$ cat config.mk
export PLATFORM = asap7
export DESIGN_NAME = io_responder
export DESIGN_NICKNAME = d
export VERILOG_FILES = /design/src/rtl/io_responder.sv
export SDC_FILE = /design/constraint.sdc
export NUM_CORES = 1
export LEC_CHECK = 0
export BUFFER_PORTS_ARGS = -buffer_cell BUFx4_ASAP7_75t_R
export CAP_MARGIN = 20
export CORE_ASPECT_RATIO = 1.4
export CORE_UTILIZATION = 43
export CORNER = WC
export CTS_CLUSTER_SIZE = 20
export DETAILED_ROUTE_END_ITERATION = 16
export SYNTH_ARGS = -nofsm -noshare
export SYNTH_HDL_FRONTEND = slang
export SYNTH_SLANG_ARGS = --single-unit
$ cat constraint.sdc
# times in ps, capacitances in fF
create_clock -name CLK -period 1207 [get_ports CLK]
set_input_delay 241.4 -clock CLK [delete_from_list [all_inputs] [get_ports CLK]]
set_output_delay 241.4 -clock CLK [all_outputs]
set_load 10 [all_outputs]
$ cat src/rtl/io_responder.sv
// io_responder: memory-mapped I/O block for a small CPU.
//
// It debounces the pushbuttons and switches, keeps sticky key-press flags,
// runs a millisecond timer with a programmable wrap limit, and holds the
// HEX/LEDR/LEDG output registers. Reads are combinational (zero latency).
// Writes commit on the rising CLK edge.
//
// Ports:
//   CLK     - the only clock, rising edge
//   RESET_N - asynchronous active-low reset
//   ADDR    - CPU data-side address
//   DIN     - CPU write data
//   WE      - CPU write strobe
//   DOUT    - read data, 0 when SEL is low
//   SEL     - high when ADDR hits one of the mapped registers
//   KEY     - raw pushbuttons, active-low
//   SW      - raw slide switches
//   HEXVAL  - value shown on the four seven-segment digits
//   LEDR    - red LEDs
//   LEDG    - green LEDs
//
// Register map:
//   FFF0 KDATA (ro)  FFF2 SDATA (ro)  FFF4 KSTAT (w1c)  FFF6 TCNT
//   FFF8 HEX         FFFA LEDR        FFFC LEDG         FFFE TLIM
module io_responder #(
    parameter int DBITS      = 16,
    parameter int DEB_CYCLES = 500000,
    parameter int PRESCALE   = 50000
) (
    input  logic             CLK,
    input  logic             RESET_N,
    input  logic [DBITS-1:0] ADDR,
    input  logic [DBITS-1:0] DIN,
    input  logic             WE,
    output logic [DBITS-1:0] DOUT,
    output logic             SEL,
    input  logic [3:0]       KEY,
    input  logic [9:0]       SW,
    output logic [15:0]      HEXVAL,
    output logic [9:0]       LEDR,
    output logic [7:0]       LEDG
);

    localparam int NIN = 14;
    localparam int CW  = $clog2(DEB_CYCLES + 1);
    localparam int PW  = (PRESCALE > 1) ? $clog2(PRESCALE) : 1;

    localparam logic [DBITS-1:0] A_KDATA = DBITS'(16'hFFF0);
    localparam logic [DBITS-1:0] A_SDATA = DBITS'(16'hFFF2);
    localparam logic [DBITS-1:0] A_KSTAT = DBITS'(16'hFFF4);
    localparam logic [DBITS-1:0] A_TCNT  = DBITS'(16'hFFF6);
    localparam logic [DBITS-1:0] A_HEX   = DBITS'(16'hFFF8);
    localparam logic [DBITS-1:0] A_LEDR  = DBITS'(16'hFFFA);
    localparam logic [DBITS-1:0] A_LEDG  = DBITS'(16'hFFFC);
    localparam logic [DBITS-1:0] A_TLIM  = DBITS'(16'hFFFE);

    logic [NIN-1:0]    w_raw;
    logic [NIN-1:0]    r_sync1;
    logic [NIN-1:0]    r_sync2;
    logic [NIN-1:0]    r_deb;
    logic [NIN-1:0]    w_debNext;
    logic [NIN*CW-1:0] r_debCnt;
    logic [NIN*CW-1:0] w_cntNext;

    logic [PW-1:0] r_pre;
    logic [15:0]   r_tcnt;
    logic [15:0]   r_tlim;
    logic [4:0]    r_kstat;
    logic [15:0]   r_hex;
    logic [9:0]    r_ledr;
    logic [7:0]    r_ledg;

    logic        w_wrKstat;
    logic        w_wrTcnt;
    logic        w_tick;
    logic        w_limHit;
    logic        w_wrapEvent;
    logic [3:0]  w_keyRise;
    logic [4:0]  w_clr;
    logic [15:0] w_rdata;
    logic        w_sel;

    // Keys are inverted before synchronizing so that every reset value of
    // zero (sync flops and debounced state) means "not pressed".
    assign w_raw = {SW, ~KEY};

    always_ff @(posedge CLK or negedge RESET_N) begin
        if (!RESET_N) begin
            r_sync1  <= '0;
            r_sync2  <= '0;
            r_deb    <= '0;
            r_debCnt <= '0;
        end else begin
            r_sync1  <= w_raw;
            r_sync2  <= r_sync1;
            r_deb    <= w_debNext;
            r_debCnt <= w_cntNext;
        end
    end

    // A counter only advances while the synced input disagrees with the
    // accepted value; any agreement, or the accepting edge itself, clears it.
    always_comb begin
        w_debNext = r_deb;
        w_cntNext = '0;
        for (int i = 0; i < NIN; i++) begin
            if (r_sync2[i] != r_deb[i]) begin
                if (r_debCnt[i*CW +: CW] == CW'(DEB_CYCLES - 1)) begin
                    w_debNext[i] = r_sync2[i];
                end else begin
                    w_cntNext[i*CW +: CW] = r_debCnt[i*CW +: CW] + CW'(1);
                end
            end
        end
    end

    assign w_keyRise = w_debNext[3:0] & ~r_deb[3:0];
    assign w_wrKstat = WE && (ADDR == A_KSTAT);
    assign w_wrTcnt  = WE && (ADDR == A_TCNT);
    assign w_tick    = (r_pre == PW'(PRESCALE - 1));
    assign w_limHit  = (r_tlim != 16'd0) && (r_tcnt == r_tlim);
    // A CPU load of TCNT suppresses the tick, so it cannot report a wrap.
    assign w_wrapEvent = w_tick && w_limHit && !w_wrTcnt;
    assign w_clr       = w_wrKstat ? DIN[4:0] : 5'd0;

    // Equality (not >=) against the limit lets a limit written below the
    // current count run through 0xFFFF and wrap silently.
    always_ff @(posedge CLK or negedge RESET_N) begin
        if (!RESET_N) begin
            r_pre  <= '0;
            r_tcnt <= '0;
        end else if (w_wrTcnt) begin
            r_pre  <= '0;
            r_tcnt <= DIN[15:0];
        end else if (w_tick) begin
            r_pre  <= '0;
            r_tcnt <= w_limHit ? 16'd0 : r_tcnt + 16'd1;
        end else begin
            r_pre  <= r_pre + PW'(1);
        end
    end

    // Set events are OR-ed in after the clear mask so a same-edge set wins.
    always_ff @(posedge CLK or negedge RESET_N) begin
        if (!RESET_N) begin
            r_kstat <= '0;
        end else begin
            r_kstat <= (r_kstat & ~w_clr) | {w_wrapEvent, w_keyRise};
        end
    end

    always_ff @(posedge CLK or negedge RESET_N) begin
        if (!RESET_N) begin
            r_hex  <= '0;
            r_ledr <= '0;
            r_ledg <= '0;
            r_tlim <= '0;
        end else if (WE) begin
            if (ADDR == A_HEX)  r_hex  <= DIN[15:0];
            if (ADDR == A_LEDR) r_ledr <= DIN[9:0];
            if (ADDR == A_LEDG) r_ledg <= DIN[7:0];
            if (ADDR == A_TLIM) r_tlim <= DIN[15:0];
        end
    end

    always_comb begin
        w_sel   = 1'b1;
        w_rdata = 16'd0;
        case (ADDR)
            A_KDATA: w_rdata = {12'd0, r_deb[3:0]};
            A_SDATA: w_rdata = {6'd0, r_deb[13:4]};
            A_KSTAT: w_rdata = {11'd0, r_kstat};
            A_TCNT:  w_rdata = r_tcnt;
            A_HEX:   w_rdata = r_hex;
            A_LEDR:  w_rdata = {6'd0, r_ledr};
            A_LEDG:  w_rdata = {8'd0, r_ledg};
            A_TLIM:  w_rdata = r_tlim;
            default: w_sel   = 1'b0;
        endcase
    end

    assign SEL    = w_sel;
    assign DOUT   = DBITS'(w_rdata);
    assign HEXVAL = r_hex;
    assign LEDR   = r_ledr;
    assign LEDG   = r_ledg;

endmodule

==> flow_summary.json, run 1 <==
{
  "most-common-layout-cells": "395 x DFFASRHQNx1, 395 x TIEHIx1, 223 x AND3x1, 220 x NAND2x1, 162 x INVx1",
  "end_kind": "output port",
  "synthDistinctLibCells": 29,
  "critPathBufInv": 2,
  "drtIter0Drc": 378,
  "crit_path_top_delay_cell": "NAND2x1",
  "grt_use_total_pct": 8.47,
  "crit_chain": "BUFx4, AND4x1, AND4x1, NAND2x1, OAI22x1, OR4x1, BUFx4",
  "p_clk_share_pct": 45.7,
  "relSlewSlack_pct": 5.88,
  "nets": 2327,
  "die_h_microns": 32.3,
  "outcome": "finished, final reports clean",
  "p_seq_share_pct": 46.4,
  "synth_area_per_cell_sq_um": 0.155,
  "r2r_start": "r_debCnt[133]",
  "finalMaxSlewViolations": 0,
  "synth-compound-area-share_pct": 8.23,
  "cap_violations": 0,
  "clockRootBuffer": "BUFx8",
  "m4_usage_pct": 1.15,
  "synth_fa_ha_area_share_pct": 0,
  "start_kind": "input pin",
  "cts_tree": "built",
  "seqCellArea_sq_um": 150,
  "setup_violations": 0,
  "grt_max_degree": 76,
  "synth_simple_gate_area_share_pct": 28.8,
  "worstHoldStart": "r_sync1[2]",
  "routabilityCongestion": 0.555,
  "routed_wl_mm": 5.46,
  "hold_path_class": "flip-flop to flip-flop",
  "postCtsHoldBufs": 0,
  "ys.flop_type": "DFFASRHQNx1",
  "avgRoutedWirePerCell_microns": 2.18,
  "dr_total_vias": 18177,
  "worstHoldEndpoint": "r_sync2[2]",
  "drt_first_pass_iters": 4,
  "r2r_cells": 6,
  "initial_core_util_pct": 43.6,
  "hold_depth": 1,
  "die-area_sq_um": 764,
  "postSynth.asyncResetShare_pct": 100,
  "cts_made_buffers": 23,
  "clk_path_buf_depth": 3,
  "gr-total-overflow": 0,
  "syn_area_sq_um": 282,
  "cts_setup_buffers": 0,
  "yosysSeqAreaShare_pct": 53.1,
  "grt_use_m2_pct": 19.4,
  "p_switching_uw": 124,
  "antenna_cells": 0,
  "intPower_uw": 304,
  "drc": 0,
  "setup_tns_ps": 0,
  "htreeDepth": 1,
  "finalHoldViolations": 0,
  "coreArea_sq_um": 647,
  "io_buffers": 99,
  "insertion_delay_ps": 134,
  "p_leak_uw": 3.23,
  "critical_path_arrival_ps": 776,
  "ant_nets": 0,
  "synth_xor_area_share_pct": 5.71,
  "avgViaCountPerCell": 7.26,
  "finClkSkew_ps": 13.9,
  "synth_seq_cells": 395,
  "synth_comb_area_leader": "simple AND/OR/NAND/NOR gates",
  "first_global_vias": 16872,
  "syn_inst": 1815,
  "syn_to_final_growth_pct": 13.3,
  "crit_family": "simple AND/OR/NAND/NOR gates",
  "rsz0062_at_grt": "no",
  "post_cts_resized": 0,
  "switching_share_pct": 28.8,
  "p_total_uw": 431,
  "fmax_ghz": 0.983,
  "drive_gt1_share_pct": 18.9,
  "clkTransAtPathRegs_ps": 22,
  "dp_hpwl_mm": 3.93,
  "die_x_microns": 23.6,
  "path_depth": 7,
  "r2r_slack_ps": 588,
  "yosysWarningCount": 1,
  "p_comb_share_pct": 7.9,
  "cp_slowest_stage_delay_ps": 169,
  "required_ps": 966,
  "fin_crit_sh_pct": 84.3,
  "critical_path.max_fanout": 16,
  "period_needed_ps": 1017,
  "powerDensity_nw_per_um2": 1350,
  "crit_type": "input pin to output port",
  "multi_input_area_sq_um": 121,
  "num_io_pins": 100,
  "worstMarginPinSlew_ps": 301,
  "grt_pass1_wl_mm": 8.67,
  "clock_sinks": 395,
  "nFillCells": 3250,
  "r2r-end": "r_debCnt[151]",
  "max-vdd-ir-drop_v": 0.00144,
  "placementRows": 111,
  "top_usage_layer": "M2",
  "use_m3_pct": 18.6
}
-- final cells by class --
type	instances	area share, %
inverter	162	2.22
clock buffer	28	2.29
tap	222	2.03
tie	395	5.41
sequential	395	46.9
multi-input combinational	1194	37.7
timing repair buffer	107	3.46
-- metrics by stage --
step / setup slack, ps / std cells / instance area, sq um / hold WS (ps) / utilization, %
floorplan: 340 / 2209 / 299 / 67.2 / -
global placement: 199 / 2475 / 312 / 67.6 / 48.2
detailed placement: 193 / 2475 / 312 / 67.6 / 48.2
CTS: 192 / 2503 / 319 / 59.4 / 49.3
global route: 170 / 2503 / 319 / 63.1 / 49.3
finish: 190 / 2503 / 319 / 60.5 / 49.3
-- worst max-delay path by stage --
stage / from / to / slack (ps)
after global placement: ADDR[8] / DOUT[0] / 199
final: ADDR[8] / DOUT[2] / 190
after CTS: ADDR[8] / DOUT[2] / 192
after global routing: ADDR[8] / DOUT[0] / 170
after floorplan: ADDR[8] / DOUT[14] / 340
after detailed placement: ADDR[8] / DOUT[2] / 193
-- power groups by stage --
stage	logic (uW)	clock network [uW]	registers, uW
floorplan	21.8	0	204
CTS	33.8	201	200
detailed placement	33.7	0	204
global route	36.3	210	200
global placement	33.6	0	204
finish	33.9	197	200
-- Yosys cell counts, types with 22 or more instances --
cell         number  area share [%]
AND4x1           48             1.7
NOR2x1           38             1.2
AO21x1           39             1.2
XOR2x2           74             4.2
DFFASRHQNx1     395              53
NAND2x1         220             6.8
INVx1           162             2.5
OR5x1            40             1.7
BUFx2            59             1.5
OA21x2           40             1.4
AND2x2           74             2.3
OR2x2            72             2.2
OAI22x1          27             1.4
XNOR2x2          22             1.3
OR4x1            61             2.2
AND3x1          223             6.9
OAI21x1          60             2.5
OR3x1           109             3.4
-- registers in the layout (all words and copies together), names as in the netlist --
signal and count:
r_tlim 16, r_sync2 14, LEDR 10, r_kstat 5, r_debCnt 266, r_pre 16
r_deb 14, r_tcnt 16, HEXVAL 16, LEDG 8, r_sync1 14
-- kinds of logic (layout without fill, tap and decap cells) --
logic type | Yosys count | count (layout)
buf+inv | 225 | 297
simple gates | 893 | 893
xor+xnor | 100 | 100
flops | 395 | 395
compound gates | 201 | 201
other cells | 1 | 395
-- worst reg2reg max path: cells and delay by family, from the launching register on --
family,cells,stage delay (ps)
xor gates and xnor gates,1,55
DFF,1,116
and+or+nand+nor,5,413
-- layer usage --
layer | vias to the layer above | wire length [microns]
M7 | - | 0
M6 | 0 | 0
M5 | 0 | 176
M4 | 96 | 336
M3 | 716 | 2940
M2 | 10634 | 2010
M1 | 6731 | -
Power figures use the tool's default switching activity.
==> inputs of run 2 (changes only) <==
==> constraint.sdc (replaced) <==
# times in ps, capacitances in fF
create_clock -name CLK -period 1050 [get_ports CLK]
set_input_delay 210 -clock CLK [delete_from_list [all_inputs] [get_ports CLK]]
set_output_delay 210 -clock CLK [all_outputs]
set_load 10 [all_outputs]
==> run 2 against run 1 <==
Against the previous run: die area unchanged; first-iteration DRC count increased by 37%; utilization increased by 0.25 points; cell count increased by 0.32%; critical endpoint is now DOUT[9]; flip-flop and latch count unchanged; global-route usage about the same; worst hold slack improved by 0.40 ps; combinational power increased by 14%.
==> flow_summary.json, run 2 (synthesis gave the netlist of run 1 again) <==
{
  "drc": 0,
  "critical_path_arrival_ps": 676,
  "fin_crit_sh_pct": 84.4,
  "fmax_ghz": 1.13,
  "setup_violations": 0,
  "critical_path.max_fanout": 13,
  "drive_gt1_share_pct": 19.2,
  "post_cts_resized": 0,
  "most-common-layout-cells": "395 x DFFASRHQNx1, 395 x TIEHIx1, 223 x AND3x1, 220 x NAND2x1, 162 x INVx1",
  "grt_pass1_wl_mm": 8.65,
  "die-area_sq_um": 764,
  "cap_violations": 0,
  "outcome": "finished, final reports clean",
  "clkTransAtPathRegs_ps": 23,
  "crit_chain": "BUFx4, AND4x1, NAND2x1, OR4x1, BUFx2, OA22x2, NAND2x1, BUFx4",
  "cts_setup_buffers": 0,
  "finalHoldViolations": 0,
  "antenna_cells": 0,
  "p_leak_uw": 3.27,
  "crit_type": "input pin to output port",
  "place_inst": 2480,
  "cts_tree": "built",
  "die_x_microns": 23.6,
  "drt_first_pass_iters": 4,
  "setup_tns_ps": 0,
  "insertion_delay_ps": 138,
  "required_ps": 840,
  "powerDensity_nw_per_um2": 1610,
  "die_h_microns": 32.3,
  "clockRootBuffer": "BUFx8",
  "rsz0062_at_grt": "no",
  "syn_to_final_growth_pct": 13.9,
  "crit_path_top_delay_cell": "OR4x1",
  "largest_reg_flops": 266,
  "grt_max_degree": 83,
  "num_io_pins": 100,
  "postCtsHoldBufs": 0,
  "routabilityCongestion": 0.554,
  "layoutNonFillerInstCount": 2511,
  "end_kind": "output port",
  "hold_depth": 1,
  "drtIter0Drc": 518,
  "clock_sinks": 395,
  "gr-total-overflow": 0,
  "coreArea_sq_um": 647,
  "cp_slowest_stage_delay_ps": 98,
  "grt_use_total_pct": 8.49,
  "start_kind": "input pin",
  "dp_hpwl_mm": 3.94,
  "io_buffers": 99,
  "routed_wl_mm": 5.49,
  "first_global_vias": 16805,
  "dr_total_vias": 18153,
  "initial_core_util_pct": 43.6,
  "nets": 2333,
  "max-vdd-ir-drop_v": 0.00153,
  "avgRoutedWirePerCell_microns": 2.19,
  "finalMaxSlewViolations": 0,
  "hold_path_class": "flip-flop to flip-flop",
  "r2r_cells": 6,
  "cts_made_buffers": 24,
  "avgViaCountPerCell": 7.23,
  "relSlewSlack_pct": 5.89,
  "ant_nets": 0,
  "top_register": "r_debCnt",
  "period_needed_ps": 886,
  "htreeDepth": 1,
  "placementRows": 111,
  "clk_path_buf_depth": 3,
  "finClkSkew_ps": 14.8,
  "worstMarginPinSlew_ps": 301
}
run 2: critical path, delay by kind of cell:
kind | cells | cell delay (ps)
AO/OA/AOI/OAI | 1 | 56
AND/OR/NAND/NOR | 4 | 241
buffers and inverters | 3 | 161
run 2: metal layers:
layer  wire [microns]  GRT usage [%]  vias up
M1                  -              -     6746
M5                192           2.17        4
M3               2940           18.7      764
M2               2010           19.2    10538
M7                  0              0        -
M4                349           1.22      101
M6                  0              0        0
run 2: area by class of cell:
type / count / area [sq um]
multi-input cells: 1194 / 121
repair buffers: 112 / 11.4
clock buffers: 30 / 8.18
inverters: 162 / 7.09
well taps: 222 / 6.47
fillers: 3236 / 326
clock inverters: 1 / 0.408
tie cells: 395 / 17.3
flip-flops and latches: 395 / 150
run 2: path summary, 6_finish.rpt:
| check | endpoint | slack (ps) | startpoint |
|---|---|---|---|
| min in group asynchronous | r_debCnt[237] | 78 | RESET_N |
| max in group asynchronous | r_debCnt[76] | 681 | RESET_N |
| max reg2reg | r_debCnt[151] | 427 | r_debCnt[133] |
| max | DOUT[9] | 164 | ADDR[8] |
| min reg2reg | r_sync2[11] | 61 | r_sync1[11] |
| min | r_sync2[11] | 61 | r_sync1[11] |
run 2: metrics by stage:
step	total power (uW)	hold slack, ps	setup WS [ps]	utilization (%)	cell area (sq um)
global route	535	60.2	154	49.6	321
global placement	273	68.1	169	48.3	313
finish	516	60.9	164	49.6	321
CTS	521	60.5	169	49.6	321
floorplan	259	67.2	246	-	299
detailed placement	273	67.9	169	48.3	313
run 2: where the power goes:
part | total (uW) | leakage (uW) | switching [uW] | internal (uW)
sequential | 230 | 0.812 | 6.24 | 223
combinational | 38.6 | 2.27 | 23.8 | 12.5
clock | 247 | 0.181 | 118 | 129
total | 516 | 3.27 | 148 | 365
==> inputs of run 3 (changes only) <==
==> constraint.sdc (replaced) <==
# times in ps, capacitances in fF
create_clock -name CLK -period 730 [get_ports CLK]
set_input_delay 146 -clock CLK [delete_from_list [all_inputs] [get_ports CLK]]
set_output_delay 146 -clock CLK [all_outputs]
set_load 10 [all_outputs]
==> run 3 against run 2 <==
Against the previous run: global-route usage about the same; first-iteration DRC count fell by 16%; worst setup slack lost 140 ps.
==> flow_summary.json, run 3 (synthesis gave the netlist of run 1 again) <==
{
  "r2r-end": "r_debCnt[151]",
  "startpoint": "ADDR[5]",
  "gr-total-overflow": 0,
  "p_leak_uw": 3.29,
  "rsz0062_at_grt": "no",
  "die_h_microns": 32.3,
  "drive_gt1_share_pct": 19.6,
  "num_io_pins": 100,
  "antenna_cells": 0,
  "cap_violations": 0,
  "outcome": "finished, final reports clean",
  "finalHoldViolations": 0,
  "required_ps": 584,
  "clk_path_buf_depth": 3,
  "r2r_start": "r_debCnt[133]",
  "fmax_ghz": 1.41,
  "period_needed_ps": 708,
  "setup_tns_ps": 0,
  "avgViaCountPerCell": 7.26,
  "avgRoutedWirePerCell_microns": 2.17,
  "hold_path_class": "input pin to async pin",
  "dr_total_vias": 18322,
  "drt_first_pass_iters": 4,
  "initial_core_util_pct": 43.6,
  "die_x_microns": 23.6,
  "finClkSkew_ps": 14.9,
  "routed_wl_mm": 5.48,
  "clock_sinks": 395,
  "end_kind": "output port",
  "worstMarginPinSlew_ps": 250,
  "dp_hpwl_mm": 3.95,
  "largest_reg_flops": 266,
  "drtIter0Drc": 433,
  "critical_path.max_fanout": 13,
  "r2r_cells": 6,
  "syn_to_final_growth_pct": 14.3,
  "relSlewSlack_pct": 21.7,
  "drc": 0,
  "postCtsHoldBufs": 0,
  "routabilityCongestion": 0.556,
  "max-vdd-ir-drop_v": 0.00215,
  "fin_crit_sh_pct": 97.0,
  "start_kind": "input pin",
  "coreArea_sq_um": 647,
  "setup_violations": 0,
  "grt_use_total_pct": 8.49,
  "io_buffers": 99,
  "htreeDepth": 1,
  "holdWs_ps": 9.52,
  "most-common-layout-cells": "395 x DFFASRHQNx1, 395 x TIEHIx1, 223 x AND3x1, 219 x NAND2x1, 162 x INVx1",
  "insertion_delay_ps": 137,
  "layoutNonFillerInstCount": 2523,
  "top_register": "r_debCnt",
  "finalMaxSlewViolations": 0,
  "first_global_vias": 16966,
  "cts_made_buffers": 24,
  "cts_tree": "built",
  "placementRows": 111,
  "clkTransAtPathRegs_ps": 23,
  "critical_path_arrival_ps": 562,
  "powerDensity_nw_per_um2": 2320,
  "crit_type": "input pin to output port",
  "die-area_sq_um": 764,
  "grt_max_degree": 82,
  "clockRootBuffer": "BUFx8",
  "endpoint": "DOUT[10]",
  "grt_pass1_wl_mm": 8.65,
  "ant_nets": 0,
  "place_inst": 2488,
  "nets": 2341,
  "r2r_slack_ps": 112
}
==> run 3: layout make-up <==
type,count,area (sq um)
clock buffer,33,8.53
tap,222,6.47
multi-input combinational,1194,121
sequential,395,150
inverter,162,7.09
clock inverter,2,0.394
fill,3286,325
timing repair buffer,120,12.2
tie,395,17.3
==> run 3: layer usage <==
| metal | part of all wire [%] | vias up | wire, microns | track usage [%] |
|---|---|---|---|---|
| M1 | - | 6763 | - | - |
| M2 | 37 | 10663 | 2020 | 19.2 |
| M3 | 54 | 803 | 2930 | 18.9 |
| M4 | 6.6 | 93 | 362 | 1.30 |
| M5 | 3.0 | 0 | 162 | 1.85 |
| M6 | 0 | 0 | 0 | 0 |
| M7 | 0 | - | 0 | 0 |
==> run 3: how the worst min path moves through the flow <==
stage               cells past startpoint  startpoint       endpoint
floorplan                               1  r_sync1[0]     r_sync2[0]
global placement                        1  r_sync1[5]     r_sync2[5]
detailed placement                      1  r_sync1[0]     r_sync2[0]
CTS                                     1     RESET_N  r_debCnt[239]
global route                            1     RESET_N  r_debCnt[238]
finish                                  1     RESET_N  r_debCnt[237]
==> run 3: stage by stage <==
| stage | utilization, % | setup slack, ps | area [sq um] | total power [uW] |
|---|---|---|---|---|
| global placement | 48.4 | 11.4 | 313 | 392 |
| finish | 49.8 | 22.0 | 322 | 747 |
| CTS | 49.8 | 13.2 | 322 | 753 |
| floorplan | - | 54.3 | 299 | 371 |
| global route | 49.8 | 8.77 | 322 | 772 |
| detailed placement | 48.4 | 13.4 | 313 | 392 |
==> run 3: where the power goes <==
group          switching, uW  internal, uW  leakage (uW)
sequential              8.95           321         0.812
combinational           34.3          18.1          2.30
clock                    169           192         0.185
==> run 3: worst max-delay path, stage by stage <==
cell     delay, ps
BUFx4           31
NAND2x1         17
OR4x1           79
OR4x1           92
BUFx3           62
OA222x2         59
INVx1           14
BUFx4           50
==> run 3: timing repair <==
item	CTS	global route
setup buffers	0	0
gates resized for setup	0	1
endpoints found under the setup margin	0	1
